### config.mk
export PLATFORM = ihp-sg13g2
export DESIGN_NAME = module_program_loader_flat
export DESIGN_NICKNAME = d
export VERILOG_FILES = /design/src/rtl/module_program_loader_if.sv /design/src/rtl/module_program_loader.sv /design/src/flat_wrapper.sv
export SDC_FILE = /design/constraint.sdc
export NUM_CORES = 1
export LEC_CHECK = 0
export ABC_AREA = 1
export BUFFER_PORTS_ARGS = -buffer_cell sg13g2_buf_2
export CAP_MARGIN = 15
export CELL_PAD_IN_SITES_DETAIL_PLACEMENT = 1
export CELL_PAD_IN_SITES_GLOBAL_PLACEMENT = 1
export CORE_MARGIN = 35
export CORE_UTILIZATION = 42
export DETAILED_ROUTE_END_ITERATION = 8
export PLACE_DENSITY_LB_ADDON = 0.1
export SLEW_MARGIN = 20
export SYNTH_ARGS = -nofsm -noshare
export SYNTH_HDL_FRONTEND = slang
export SYNTH_SLANG_ARGS = --single-unit
### constraint.sdc
create_clock -name clk -period 2.6 [get_ports clk]
set_clock_uncertainty 0.15 [all_clocks]
set_input_delay 0.26 -clock clk [delete_from_list [all_inputs] [get_ports clk]]
set_output_delay 0.26 -clock clk [all_outputs]
set_load 0.005 [all_outputs]
### src/rtl/module_program_loader_if.sv
// Boot-loader bus: byte stream in (valid/ready), instruction-memory write port out,
// plus core release (cpu_run) and sticky error.
// Ports: in_data/in_valid/in_ready (stream), mem_wr_en/mem_addr/mem_data (imem write),
//        cpu_run, err. master = stream source / observer side, slave = loader side.
interface module_program_loader_if #(
  parameter int WORD_SIZE  = 32,
  parameter int ADDR_WIDTH = 32
);
  logic [7:0]            in_data;
  logic                  in_valid;
  logic                  in_ready;
  logic                  mem_wr_en;
  logic [ADDR_WIDTH-1:0] mem_addr;
  logic [WORD_SIZE-1:0]  mem_data;
  logic                  cpu_run;
  logic                  err;

  modport master (
    output in_data, in_valid,
    input  in_ready, mem_wr_en, mem_addr, mem_data, cpu_run, err
  );

  modport slave (
    input  in_data, in_valid,
    output in_ready, mem_wr_en, mem_addr, mem_data, cpu_run, err
  );
endinterface

### src/rtl/module_program_loader.sv
// Purpose: boot loader; parses a 16-bit big-endian word count, packs big-endian words
//          from a byte stream, writes them to instruction memory, then releases the core.
// Latency: mem_wr_en pulses one cycle after the edge accepting a word's final byte.
// Backpressure: in_ready low in reset, for one cycle after the final data byte, and in DONE.
// Ports: clk, rst (async, active-low), bus (module_program_loader_if.slave).
// Option: define LOADER_CHECKSUM_EN to require a trailing XOR checksum byte.
module module_program_loader #(
  parameter int WORD_SIZE  = 32,
  parameter int ADDR_WIDTH = 32,
  parameter int MAX_WORDS  = 1024,
  parameter int ADDR_STEP  = 1
) (
  input  logic                     clk,
  input  logic                     rst,
  module_program_loader_if.slave   bus
);

  localparam int BYTES = WORD_SIZE / 8;
  localparam int BCW   = (BYTES > 1) ? $clog2(BYTES) : 1;
  localparam logic [BCW-1:0]        LAST_B = BCW'(BYTES - 1);
  localparam logic [16:0]           MAXW   = 17'(MAX_WORDS);
  localparam logic [ADDR_WIDTH-1:0] STEP   = ADDR_WIDTH'(ADDR_STEP);

  // S_FIN is a one-cycle gap after the image body: it lets the final write
  // pulse and the core release land on the same edge without accepting a
  // stray byte in between.
  typedef enum logic [2:0] {
    S_LEN_HI,
    S_LEN_LO,
    S_DATA,
    S_FIN,
`ifdef LOADER_CHECKSUM_EN
    S_CHK,
`endif
    S_DONE,
    S_ERR
  } state_t;

  state_t                state_q;
  logic [7:0]            hdr_hi_q;
  logic [15:0]           remain_q;
  logic [BCW-1:0]        bcnt_q;
  logic [WORD_SIZE-1:0]  word_q;
  logic                  wr_pend_q;
  logic [ADDR_WIDTH-1:0] waddr_q;
  logic                  in_ready_q;
  logic                  mem_wr_en_q;
  logic [ADDR_WIDTH-1:0] mem_addr_q;
  logic [WORD_SIZE-1:0]  mem_data_q;
  logic                  cpu_run_q;
  logic                  err_q;
`ifdef LOADER_CHECKSUM_EN
  logic [7:0]            xor_q;
`endif

  logic                  accept;
  logic [15:0]           count_d;
  logic [WORD_SIZE-1:0]  word_d;

  always_comb begin
    accept  = bus.in_valid && in_ready_q;
    count_d = {hdr_hi_q, bus.in_data};
    // Shift-in MSB-first: first byte of a word ends up in the top byte.
    word_d  = (word_q << 8) | WORD_SIZE'(bus.in_data);
  end

  always_ff @(posedge clk or negedge rst) begin
    if (!rst) begin
      state_q     <= S_LEN_HI;
      hdr_hi_q    <= '0;
      remain_q    <= '0;
      bcnt_q      <= '0;
      word_q      <= '0;
      wr_pend_q   <= 1'b0;
      waddr_q     <= '0;
      in_ready_q  <= 1'b0;
      mem_wr_en_q <= 1'b0;
      mem_addr_q  <= '0;
      mem_data_q  <= '0;
      cpu_run_q   <= 1'b0;
      err_q       <= 1'b0;
`ifdef LOADER_CHECKSUM_EN
      xor_q       <= '0;
`endif
    end else begin
      mem_wr_en_q <= 1'b0;

      // word_q already holds the complete word here; a byte accepted on this
      // same edge for the next word shifts in without disturbing the capture.
      if (wr_pend_q) begin
        mem_wr_en_q <= 1'b1;
        mem_addr_q  <= waddr_q;
        mem_data_q  <= word_q;
        waddr_q     <= waddr_q + STEP;
        wr_pend_q   <= 1'b0;
      end

      case (state_q)
        S_LEN_HI: begin
          in_ready_q <= 1'b1;
          if (accept) begin
            hdr_hi_q <= bus.in_data;
            state_q  <= S_LEN_LO;
          end
        end

        S_LEN_LO: begin
          if (accept) begin
            remain_q <= count_d;
            if (count_d == 16'd0) begin
              state_q    <= S_FIN;
              in_ready_q <= 1'b0;
            end else if ({1'b0, count_d} > MAXW) begin
              state_q <= S_ERR;
              err_q   <= 1'b1;
            end else begin
              state_q <= S_DATA;
            end
          end
        end

        S_DATA: begin
          if (accept) begin
            word_q <= word_d;
`ifdef LOADER_CHECKSUM_EN
            xor_q  <= xor_q ^ bus.in_data;
`endif
            if (bcnt_q == LAST_B) begin
              bcnt_q    <= '0;
              wr_pend_q <= 1'b1;
              remain_q  <= remain_q - 16'd1;
              if (remain_q == 16'd1) begin
                state_q    <= S_FIN;
                in_ready_q <= 1'b0;
              end
            end else begin
              bcnt_q <= bcnt_q + BCW'(1);
            end
          end
        end

        S_FIN: begin
`ifdef LOADER_CHECKSUM_EN
          state_q    <= S_CHK;
          in_ready_q <= 1'b1;
`else
          state_q    <= S_DONE;
          cpu_run_q  <= 1'b1;
`endif
        end

`ifdef LOADER_CHECKSUM_EN
        S_CHK: begin
          if (accept) begin
            if (bus.in_data == xor_q) begin
              state_q    <= S_DONE;
              cpu_run_q  <= 1'b1;
              in_ready_q <= 1'b0;
            end else begin
              state_q <= S_ERR;
              err_q   <= 1'b1;
            end
          end
        end
`endif

        S_DONE: begin
          in_ready_q <= 1'b0;
          cpu_run_q  <= 1'b1;
        end

        S_ERR: begin
          in_ready_q <= 1'b1;
          err_q      <= 1'b1;
          cpu_run_q  <= 1'b0;
        end

        default: begin
          state_q <= S_ERR;
          err_q   <= 1'b1;
        end
      endcase
    end
  end

  assign bus.in_ready  = in_ready_q;
  assign bus.mem_wr_en = mem_wr_en_q;
  assign bus.mem_addr  = mem_addr_q;
  assign bus.mem_data  = mem_data_q;
  assign bus.cpu_run   = cpu_run_q;
  assign bus.err       = err_q;

endmodule

### src/flat_wrapper.sv
// flat-port wrapper written by rule: the top's interface ports become plain ports
module module_program_loader_flat 
#(
  parameter int WORD_SIZE  = 32,
  parameter int ADDR_WIDTH = 32,
  parameter int MAX_WORDS  = 1024,
  parameter int ADDR_STEP  = 1
)
  (clk, rst, bus_in_data, bus_in_valid, bus_in_ready, bus_mem_wr_en, bus_mem_addr, bus_mem_data, bus_cpu_run, bus_err);
  module_program_loader_if #(.WORD_SIZE(WORD_SIZE), .ADDR_WIDTH(ADDR_WIDTH)) bus_i ();
  input  logic clk;
  input  logic rst;
  input wire logic [$bits(bus_i.in_data)-1:0] bus_in_data;
  input wire logic [$bits(bus_i.in_valid)-1:0] bus_in_valid;
  output wire logic [$bits(bus_i.in_ready)-1:0] bus_in_ready;
  output wire logic [$bits(bus_i.mem_wr_en)-1:0] bus_mem_wr_en;
  output wire logic [$bits(bus_i.mem_addr)-1:0] bus_mem_addr;
  output wire logic [$bits(bus_i.mem_data)-1:0] bus_mem_data;
  output wire logic [$bits(bus_i.cpu_run)-1:0] bus_cpu_run;
  output wire logic [$bits(bus_i.err)-1:0] bus_err;
  assign bus_i.in_data = bus_in_data;
  assign bus_i.in_valid = bus_in_valid;
  assign bus_in_ready = bus_i.in_ready;
  assign bus_mem_wr_en = bus_i.mem_wr_en;
  assign bus_mem_addr = bus_i.mem_addr;
  assign bus_mem_data = bus_i.mem_data;
  assign bus_cpu_run = bus_i.cpu_run;
  assign bus_err = bus_i.err;
  module_program_loader #(.WORD_SIZE(WORD_SIZE), .ADDR_WIDTH(ADDR_WIDTH), .MAX_WORDS(MAX_WORDS), .ADDR_STEP(ADDR_STEP)) u_core (.clk(clk), .rst(rst), .bus(bus_i));
endmodule
==> flow_summary.yaml, run 1 <==
grt:
  grt_pass1_wl_mm: 39.4
  grt_pass1_vias: 5845
  antenna_found_initial: 0
  grt_overflow: 0
  track_usage_pct: 5.68
  grt_start_max_net_pins: 17
timing:
  finalSetupViolCount: 0
  relSlewSlack_pct: 86.0
  fin_setup_tns_ns: 0
  slew_viol_final: 0
  fmax_ghz: 0.552
  rsz0062_at_grt: "no"
  min_period_over_period_pct: 69.7
  worstMarginPinSlew_ns: 0.350
  drv_fanout: 1
  finalHoldViolations: 0
  period_needed_ns: 1.81
worst_setup_path:
  cp-start-kind: "flip-flop"
  crit_fanout: 8
  crit_start: "u_core.state_q[2]$_DFFE_PN0P_"
  worstSetupPathType: "reg2reg"
  crit_required_ns: 2.69
  reg2reg_from: "u_core.state_q[2]$_DFFE_PN0P_"
  cp-end-kind: "flip-flop"
  crit_arrival_ns: 1.91
power:
  p_per_area_mw_per_mm2: 393
  vdd_drop_max_uv: 14400
  power.leakage_nw: 903
placed_design:
  hpwlAfterDp_mm: 19.0
  dp_cells: 827
  gp_congestion: 0.505
  io_buffers: 78
detailed_routing:
  wl_mm: 24.6
  route.vias.total: 5269
  post_drt_via_cell_ratio: 5.94
  wl_per_cell_um: 27.8
  drtIter0Drc: 169
  drtAntennaViolNets: 0
  first_pass_iters: 4
  drc: 0
clock_network:
  ctsResizeCount: 0
  cts_setup_buffers: 0
  cts_tree: "built"
  ctsLongestPathBuffers: 3
  path_clk_slew_ns: 0.03
  insertion_delay_ns: 0.37
  cts.sinks: 162
  htree_levels: 5
  cts_inserted_buffers: 49
  holdBufCountCts: 9
  clock-root-buffer: "buf_8"
yosys:
  synth_nets: 723
  synth_comb_area_leader: "simple AND/OR/NAND/NOR gates"
  synth_mux_area_share_pct: 2.16
  syn_avg_cell_area_um2: 17.7
  syn_inst: 712
  synth_cell_type_count: 26
  yosysWarnings: 1
  synth.cell_area_mm2: 0.0126
  synth_ff_type: "dfrbpq_1"
  synth-seq-cells: 162
  synth_compound_area_share_pct: 10.8
  synth_xor_area_share_pct: 3.00
  synth-simple-area-share_pct: 15.0
  ys_seq_area_share_pct: 63.0
floorplanning:
  die_x_um: 243
  fp.dieH_um: 243
  num_io_pins: 79
  rows: 45
  start_util_pct: 42.9
  coreArea_mm2: 0.0294
  die-area_mm2: 0.0591
  taps: 0
run:
  maxCapViolations: 0
status:
  status: "finished, violations left"
  violations: "fanout limit"
final_layout:
  layoutNonFillerInstCount: 887
  area_growth_pct: 20.8
  drive_gt1_share_pct: 16.0
  antennaDiodeCount: 0
  most-common-layout-cells: "162 x dfrbpq_1, 100 x inv_1, 92 x nor2_1, 87 x nand2_1, 79 x buf_2"
  fin_nets: 898
  layout_commonest_cell: "dfrbpq_1"
hold_path:
  hold_start: "bus_in_valid"
  min_path_type: "in2reg"
sequential cells by signal, indices dropped and copies added, names as in the netlist:
register / flops
u_core.hdr_hi_q: 8
u_core.bus.in_ready: 1
u_core.state_q: 3
u_core.bus.mem_data: 32
u_core.bus.mem_addr: 32
u_core.remain_q: 16
u_core.waddr_q: 32
u_core.bcnt_q: 2
u_core.bus.mem_wr_en: 1
u_core.bus.err: 1
u_core.wr_pend_q: 1
u_core.word_q: 32
u_core.bus.cpu_run: 1
logic make-up (layout without fill, tap and decap cells):
group / Yosys count / in the layout
AND/OR/NAND/NOR: 236 / 236
AO/OA/AOI/OAI: 147 / 147
XOR/XNOR: 26 / 26
buffers and inverters: 126 / 301
flip-flops: 162 / 162
multiplexers: 15 / 15
per-stage QoR:
stage / area (um2) / hold WS [ns] / total power, W / setup WS, ns / util [%]
6_report: 15200 / 0.116 / 0.00598 / 0.788 / 51.8
2_1_floorplan: 12600 / 0.0618 / 0.00332 / 1.11 / -
3_3_place_gp: 13600 / 0.123 / 0.00337 / 0.867 / 46.1
3_5_place_dp: 13600 / 0.126 / 0.00337 / 0.806 / 46.1
5_1_grt: 15200 / 0.141 / 0.00613 / 0.619 / 51.8
4_1_cts: 15200 / 0.111 / 0.00601 / 0.785 / 51.8
worst paths after layout:
kind	cells past startpoint	slack, ns	to
min reg2reg	1	0.13	u_core.waddr_q[20]$_DFFE_PN0P_
max reg2reg	10	0.79	u_core.word_q[27]$_DFFE_PN0P_
min	5	0.12	u_core.wr_pend_q$_DFF_PN0_
max in group asynchronous	5	1.20	u_core.bus.mem_data[25]$_DFFE_PN0P_
max	10	0.79	u_core.word_q[27]$_DFFE_PN0P_
min in group asynchronous	2	0.35	u_core.waddr_q[20]$_DFFE_PN0P_
metal layers:
layer / GRT usage [%] / up-vias / share of wire [%] / routed length [um]
Metal4: 0 / 0 / 0.94 / 231
Metal2: 14.8 / 2454 / 57 / 14000
Metal3: 8.57 / 37 / 42 / 10400
Metal1: - / 2778 / - / -
Metal5: 0 / - / 0 / 0
report_power, final:
part	total, W	internal (W)	switching (W)
sequential	0.00328	0.00328	0
combinational	0.0000637	0.0000194	0.0000442
clock	0.00263	0.00182	0.000809
cell type report:
| cell class | instances | area [um2] |
|---|---|---|
| multi-input combinational | 424 | 3900 |
| sequential | 162 | 7940 |
| fill | 1901 | 14200 |
| clock buffer | 49 | 1500 |
| timing repair buffer | 151 | 1320 |
| clock inverter | 2 | 10.9 |
| inverter | 99 | 541 |
worst max-delay path, stage by stage, from the launching register on:
cell and delay (ns):
dfrbpq_1 0.21, nor2_1 0.07, inv_1 0.07, nor2_1 0.10
inv_1 0.14, nor2_1 0.31, buf_1 0.22, buf_1 0.12
buf_1 0.15, nor2_1 0.06, a21oi_1 0.06
cells in the mapped netlist (3+ instances only):
| library cell | number | share of area [%] |
|---|---|---|
| nor3_1 | 6 | 0.43 |
| a21o_1 | 5 | 0.50 |
| inv_1 | 98 | 4.2 |
| nand2_1 | 87 | 5.0 |
| a21oi_1 | 70 | 5.0 |
| dfrbpq_1 | 162 | 63 |
| o21ai_1 | 67 | 4.8 |
| nand4_1 | 8 | 0.69 |
| nor2_2 | 4 | 0.35 |
| nor2b_1 | 7 | 0.50 |
| nand3_1 | 16 | 1.2 |
| xnor2_1 | 23 | 2.7 |
| nor3_2 | 3 | 0.39 |
| nand2_2 | 4 | 0.35 |
| mux2_1 | 15 | 2.2 |
| nor4_1 | 5 | 0.43 |
| buf_1 | 24 | 1.4 |
| nor2_1 | 92 | 5.3 |
| a22oi_1 | 5 | 0.43 |
| xor2_1 | 3 | 0.35 |
Power figures use the tool's default switching activity.
==> run 2, diff against run 1 <==
==> constraint.sdc (replaced) <==
create_clock -name clk -period 1.7 [get_ports clk]
set_clock_uncertainty 0.15 [all_clocks]
set_input_delay 0.17 -clock clk [delete_from_list [all_inputs] [get_ports clk]]
set_output_delay 0.17 -clock clk [all_outputs]
set_load 0.005 [all_outputs]
==> run 2 against run 1 <==
  * The flow still finishes with violations (fanout limit)
  * Total power is 53% higher
  * Largest power group unchanged
  * Hold slack lost 0.096 ns
  * Utilization grew 1.1 points
  * Via count about the same
  * First-iteration DRC count decreased by 23%
  * Setup slack lost 0.69 ns
  * Highest routed layer unchanged
  * Critical path type unchanged
==> flow_summary.yaml, run 2 (same netlist as run 1, synthesis figures left out) <==
clock_network:
  cts_inserted_buffers: 49
  cts.sinks: 162
  insertion_delay_ns: 0.38
  clock-root-buffer: "buf_8"
  cts_tree: "built"
  htree_levels: 5
  ctsLongestPathBuffers: 3
  path_clk_slew_ns: 0.02
timing:
  period_needed_ns: 1.60
  fin_setup_tns_ns: 0
  finalHoldViolations: 0
  slew_viol_final: 0
  whs_ns: 0.0198
  drv_fanout: 1
  worstMarginPinSlew_ns: 0.327
  min_period_over_period_pct: 94.3
  fmax_ghz: 0.624
  finalSetupViolCount: 0
  relSlewSlack_pct: 86.9
detailed_routing:
  post_drt_via_cell_ratio: 5.76
  wl_per_cell_um: 26.9
  route.vias.total: 5265
  route.metal3.wl_mm: 10.7
  drtIter0Drc: 130
  metal4_length_um: 52
  drc: 0
  wl_metal2_mm: 13.9
  first_pass_iters: 4
  drtAntennaViolNets: 0
  wl_mm: 24.6
worst_setup_path:
  cp-start-kind: "flip-flop"
  crit_arrival_ns: 1.71
  crit_required_ns: 1.80
  critPathSlowestCell: "dfrbpq_1"
  crit_chain: "nand2_2, nor2_2, nand2_2, nor2_2, nand2_2, nor2_2, inv_2, nor2b_2, nand2_2, buf_1, nor3_2, nand2_1, xnor2_1"
  slowest_delay_ns: 0.21
  crit_fanout: 4
  crit_buf_inv: 2
  crit_top_cell: "nand2_2"
  cp-end-kind: "flip-flop"
  worstSetupPathType: "reg2reg"
  crit_family: "simple AND/OR/NAND/NOR gates"
floorplanning:
  die-area_mm2: 0.0591
  coreArea_mm2: 0.0294
  taps: 0
  fp.dieH_um: 243
  num_io_pins: 79
  start_util_pct: 42.9
  die_x_um: 243
  rows: 45
grt:
  grt_overflow: 0
  antenna_found_initial: 0
  grt_pass1_vias: 5796
  grt_start_max_net_pins: 17
  track_usage_pct: 5.56
  grt_pass1_wl_mm: 38.5
status:
  violations: "fanout limit"
  status: "finished, violations left"
final_layout:
  antennaDiodeCount: 0
  area_growth_pct: 23.5
  layout_commonest_cell: "dfrbpq_1"
  drive_gt1_share_pct: 18.2
  fin_nets: 925
  stdcell_area_mm2: 0.0156
  most-common-layout-cells: "161 x dfrbpq_1, 100 x inv_1, 89 x nor2_1, 88 x buf_2, 86 x nand2_1"
  fill_cells: 1899
  layoutNonFillerInstCount: 914
power:
  vdd_drop_max_uv: 8780
  total_power_w: 0.00915
  p_per_area_mw_per_mm2: 588
  power.leakage_nw: 884
run:
  maxCapViolations: 0
placed_design:
  dp_cells: 842
  hpwlAfterDp_mm: 19.1
  io_buffers: 78
  dpl-instance-area_mm2: 0.0137
  gp_congestion: 0.506
hold_path:
  min_path_type: "in2reg"
## run 2: changes by cell type in the layout (fill, tap and decap cells not counted), sizes merged
cell  delta
buf     +27
## run 2: layout make-up
class,count,area [um2],share of cell area [%]
Inverter,99,541,3.48
Multi-Input combinational cell,424,3950,25.4
Timing Repair Buffer,178,1610,10.3
Clock buffer,49,1500,9.67
Sequential cell,162,7940,51.0
Clock inverter,2,10.9,0.0700
## run 2: worst min-delay path, stage by stage
cell and delay, ns:
buf_2 0.06, nand2_1 0.09, nor2_1 0.06, inv_1 0.05, nor2_1 0.06
## run 2: what timing repair did
item | CTS | global route
setup buffers | 0 | 12
hold buffers | 9 | 0
resized for setup | 0 | 10
hold endpoints to repair | 25 | 0
endpoints found under the setup margin | 0 | 10
## run 2: metal layers
layer	part of all wire, %	GRT usage, %	up-vias
Metal5	0	0	-
Metal4	0.21	0	0
Metal3	43	8.76	6
Metal2	56	14.0	2426
Metal1	-	-	2833
## run 2: metrics by stage
step	worst slack [ns]	util [%]
final	0.0967	52.9
after floorplan	0.211	-
after CTS	0.0130	52.4
after global placement	0.129	46.8
after detailed placement	0.0344	46.8
after global routing	-0.0558	52.9
## run 2: path summary, 6_finish.rpt
check,startpoint,to,slack [ns],depth (start not counted)
worst max-delay path,u_core.waddr_q[0]$_DFFE_PN0P_,u_core.waddr_q[17]$_DFFE_PN0P_,0.1,13
worst min-delay path,bus_in_valid,u_core.wr_pend_q$_DFF_PN0_,0.02,5
worst max register to register,u_core.waddr_q[0]$_DFFE_PN0P_,u_core.waddr_q[17]$_DFFE_PN0P_,0.1,13
worst min register to register,u_core.waddr_q[20]$_DFFE_PN0P_,u_core.waddr_q[20]$_DFFE_PN0P_,0.13,1
max in group asynchronous,rst,u_core.word_q[9]$_DFFE_PN0P_,0.53,5
min in group asynchronous,rst,u_core.bcnt_q[1]$_DFFE_PN0P_,0.29,2
## run 2: power by group
group | switching [W] | internal, W | total [W]
sequential | 0 | 0.00502 | 0.00502
combinational | 0.0000677 | 0.0000346 | 0.000102
clock | 0.00123 | 0.00279 | 0.00402
==> run 3, diff against run 2 <==
--- a/config.mk
+++ b/config.mk
@@ -13,7 +13,7 @@
 export CORE_MARGIN = 35
 export CORE_UTILIZATION = 42
 export DETAILED_ROUTE_END_ITERATION = 8
-export PLACE_DENSITY_LB_ADDON = 0.1
+export PLACE_DENSITY = 0.78
 export SLEW_MARGIN = 20
 export SYNTH_ARGS = -nofsm -noshare
 export SYNTH_HDL_FRONTEND = slang
==> run 3 against run 2 <==
  * The flow still finishes with violations (fanout limit)
  * Setup slack better by 0.0094 ns
  * Combinational power about the same
  * Routed wire length is 9.1% higher
  * Hold slack improved by 0.018 ns
  * Total power increased by 0.12%
  * Highest routed layer is now Metal5
  * Die area did not move
  * Critical endpoint is now u_core.waddr_q[19]$_DFFE_PN0P_
==> flow_summary.yaml, run 3 (same netlist as run 1, synthesis figures left out) <==
status:
  status: "finished, violations left"
  violations: "fanout limit"
timing:
  whs_ns: 0.0380
  min_period_over_period_pct: 93.8
  finalHoldViolations: 0
  worstMarginPinSlew_ns: 0.250
  finalSetupViolCount: 0
  fmax_ghz: 0.627
  slew_viol_final: 0
  relSlewSlack_pct: 90.0
  period_needed_ns: 1.59
  drv_fanout: 1
run:
  maxCapViolations: 0
hold_path:
  min_path_type: "in2async"
power:
  p_per_area_mw_per_mm2: 588
  power.leakage_nw: 879
  vdd_drop_max_uv: 6600
  total_power_w: 0.00916
detailed_routing:
  wl_metal2_mm: 15.4
  first_pass_iters: 4
  wl_mm: 26.9
  drtAntennaViolNets: 0
  drc: 0
  post_drt_via_cell_ratio: 5.92
  wl_per_cell_um: 29.3
  drtIter0Drc: 226
  route.metal3.wl_mm: 11.0
  metal4_length_um: 404
  route.vias.total: 5426
worst_setup_path:
  cp-end-kind: "flip-flop"
  cp-start-kind: "flip-flop"
  crit_arrival_ns: 1.69
  crit_fanout: 4
  crit_required_ns: 1.80
  worstSetupPathType: "reg2reg"
floorplanning:
  coreArea_mm2: 0.0294
  num_io_pins: 79
  die-area_mm2: 0.0591
  taps: 0
  rows: 45
  start_util_pct: 42.9
  die_x_um: 243
  fp.dieH_um: 243
clock_network:
  htree_levels: 5
  path_clk_slew_ns: 0.02
  insertion_delay_ns: 0.38
  cts_inserted_buffers: 49
  cts_tree: "built"
  clock-root-buffer: "buf_8"
  ctsLongestPathBuffers: 3
  cts.sinks: 162
final_layout:
  antennaDiodeCount: 0
  fin_nets: 927
  drive_gt1_share_pct: 18.8
  layoutNonFillerInstCount: 916
  fill_cells: 1903
  layout_commonest_cell: "dfrbpq_1"
  area_growth_pct: 23.6
  final_core_util_pct: 53.0
  most-common-layout-cells: "158 x dfrbpq_1, 100 x inv_1, 88 x nor2_1, 88 x buf_2, 83 x nand2_1"
placed_design:
  io_buffers: 78
  dp_cells: 843
  hpwlAfterDp_mm: 20.4
  gp_congestion: 0.526
grt:
  grt_pass1_vias: 5852
  grt_start_max_net_pins: 17
  grt_overflow: 0
  grt_pass1_wl_mm: 41.2
  antenna_found_initial: 0
  track_usage_pct: 6.01
run 3: changes by cell type in the layout (fill, tap and decap cells not counted):
| cell | before | now |
|---|---|---|
| nor2_2 | 7 | 8 |
| dlygate4sd3_1 | 9 | 8 |
| nor2b_1 | 6 | 7 |
| nor2b_2 | 2 | 1 |
| nand2_2 | 5 | 8 |
| dfrbpq_2 | 1 | 4 |
| buf_4 | 1 | 2 |
| dfrbpq_1 | 161 | 158 |
| nor2_1 | 89 | 88 |
| buf_8 | 37 | 36 |
| buf_1 | 76 | 79 |
| nand2_1 | 86 | 83 |
run 3: path summary, 6_finish.rpt:
| check | start | end | slack (ns) | cells past startpoint |
|---|---|---|---|---|
| setup / recovery | u_core.waddr_q[0]$_DFFE_PN0P_ | u_core.waddr_q[19]$_DFFE_PN0P_ | 0.11 | 13 |
| hold reg to reg | u_core.bcnt_q[1]$_DFFE_PN0P_ | u_core.bcnt_q[1]$_DFFE_PN0P_ | 0.14 | 2 |
| max in group asynchronous | rst | u_core.hdr_hi_q[7]$_DFFE_PN0P_ | 0.93 | 4 |
| min in group clk | bus_in_valid | u_core.wr_pend_q$_DFF_PN0_ | 0.09 | 6 |
| hold / removal | rst | u_core.bus.mem_addr[0]$_DFFE_PN0P_ | 0.04 | 2 |
| setup reg to reg | u_core.waddr_q[0]$_DFFE_PN0P_ | u_core.waddr_q[19]$_DFFE_PN0P_ | 0.11 | 13 |
run 3: timing repair:
| action | 4_1_cts | 5_1_grt |
|---|---|---|
| pin swaps | 2 | 10 |
| gates cloned | 0 | 0 |
| endpoints found under the hold margin | 21 | 0 |
| setup buffers | 3 | 11 |
| resized for setup | 3 | 15 |
| hold buffers | 8 | 0 |
| setup endpoints to repair | 3 | 18 |
run 3: through the flow:
stage	area [um2]	setup slack [ns]	TNS (ns)
floorplan	12600	0.211	0
global placement	13700	0.140	0
detailed placement	13700	-0.0138	-0.0174
CTS	15400	0.0162	0
global route	15600	-0.0196	-0.0290
finish	15600	0.106	0
run 3: layer usage:
layer | global-route usage, % | share of wire (%)
Metal2 | 15.7 | 57
Metal3 | 8.91 | 41
Metal4 | 0.139 | 1.5
Metal5 | 0 | 0.022
run 3: cell type report:
type                    instances  area (um2)  share of cell area [%]
repair buffers                180        1600                    10.3
flip-flops and latches        162        7940                    51.0
multi-input cells             424        3960                    25.5
clock inverters                 2        10.9                  0.0699
clock buffers                  49        1500                    9.66
inverters                      99         541                    3.47
run 3: critical path, cell delays in order (launching register included):
cell      delay (ns)
dfrbpq_1        0.22
nand2_2         0.08
nor2_2          0.10
nand2_2         0.08
nor2_2          0.09
nand2_2         0.09
nor2_2          0.08
inv_2           0.05
nor2b_2         0.09
nand2_2         0.10
nor4_2          0.17
nand2_1         0.09
nand2_1         0.05
nand2_1         0.05
run 3: report_power, final:
group | switching, W | internal (W) | total (W)
Sequential | 0 | 0.00502 | 0.00502
Combinational | 0.0000700 | 0.0000330 | 0.000103
Clock | 0.00124 | 0.00279 | 0.00403
Total | 0.00131 | 0.00785 | 0.00916
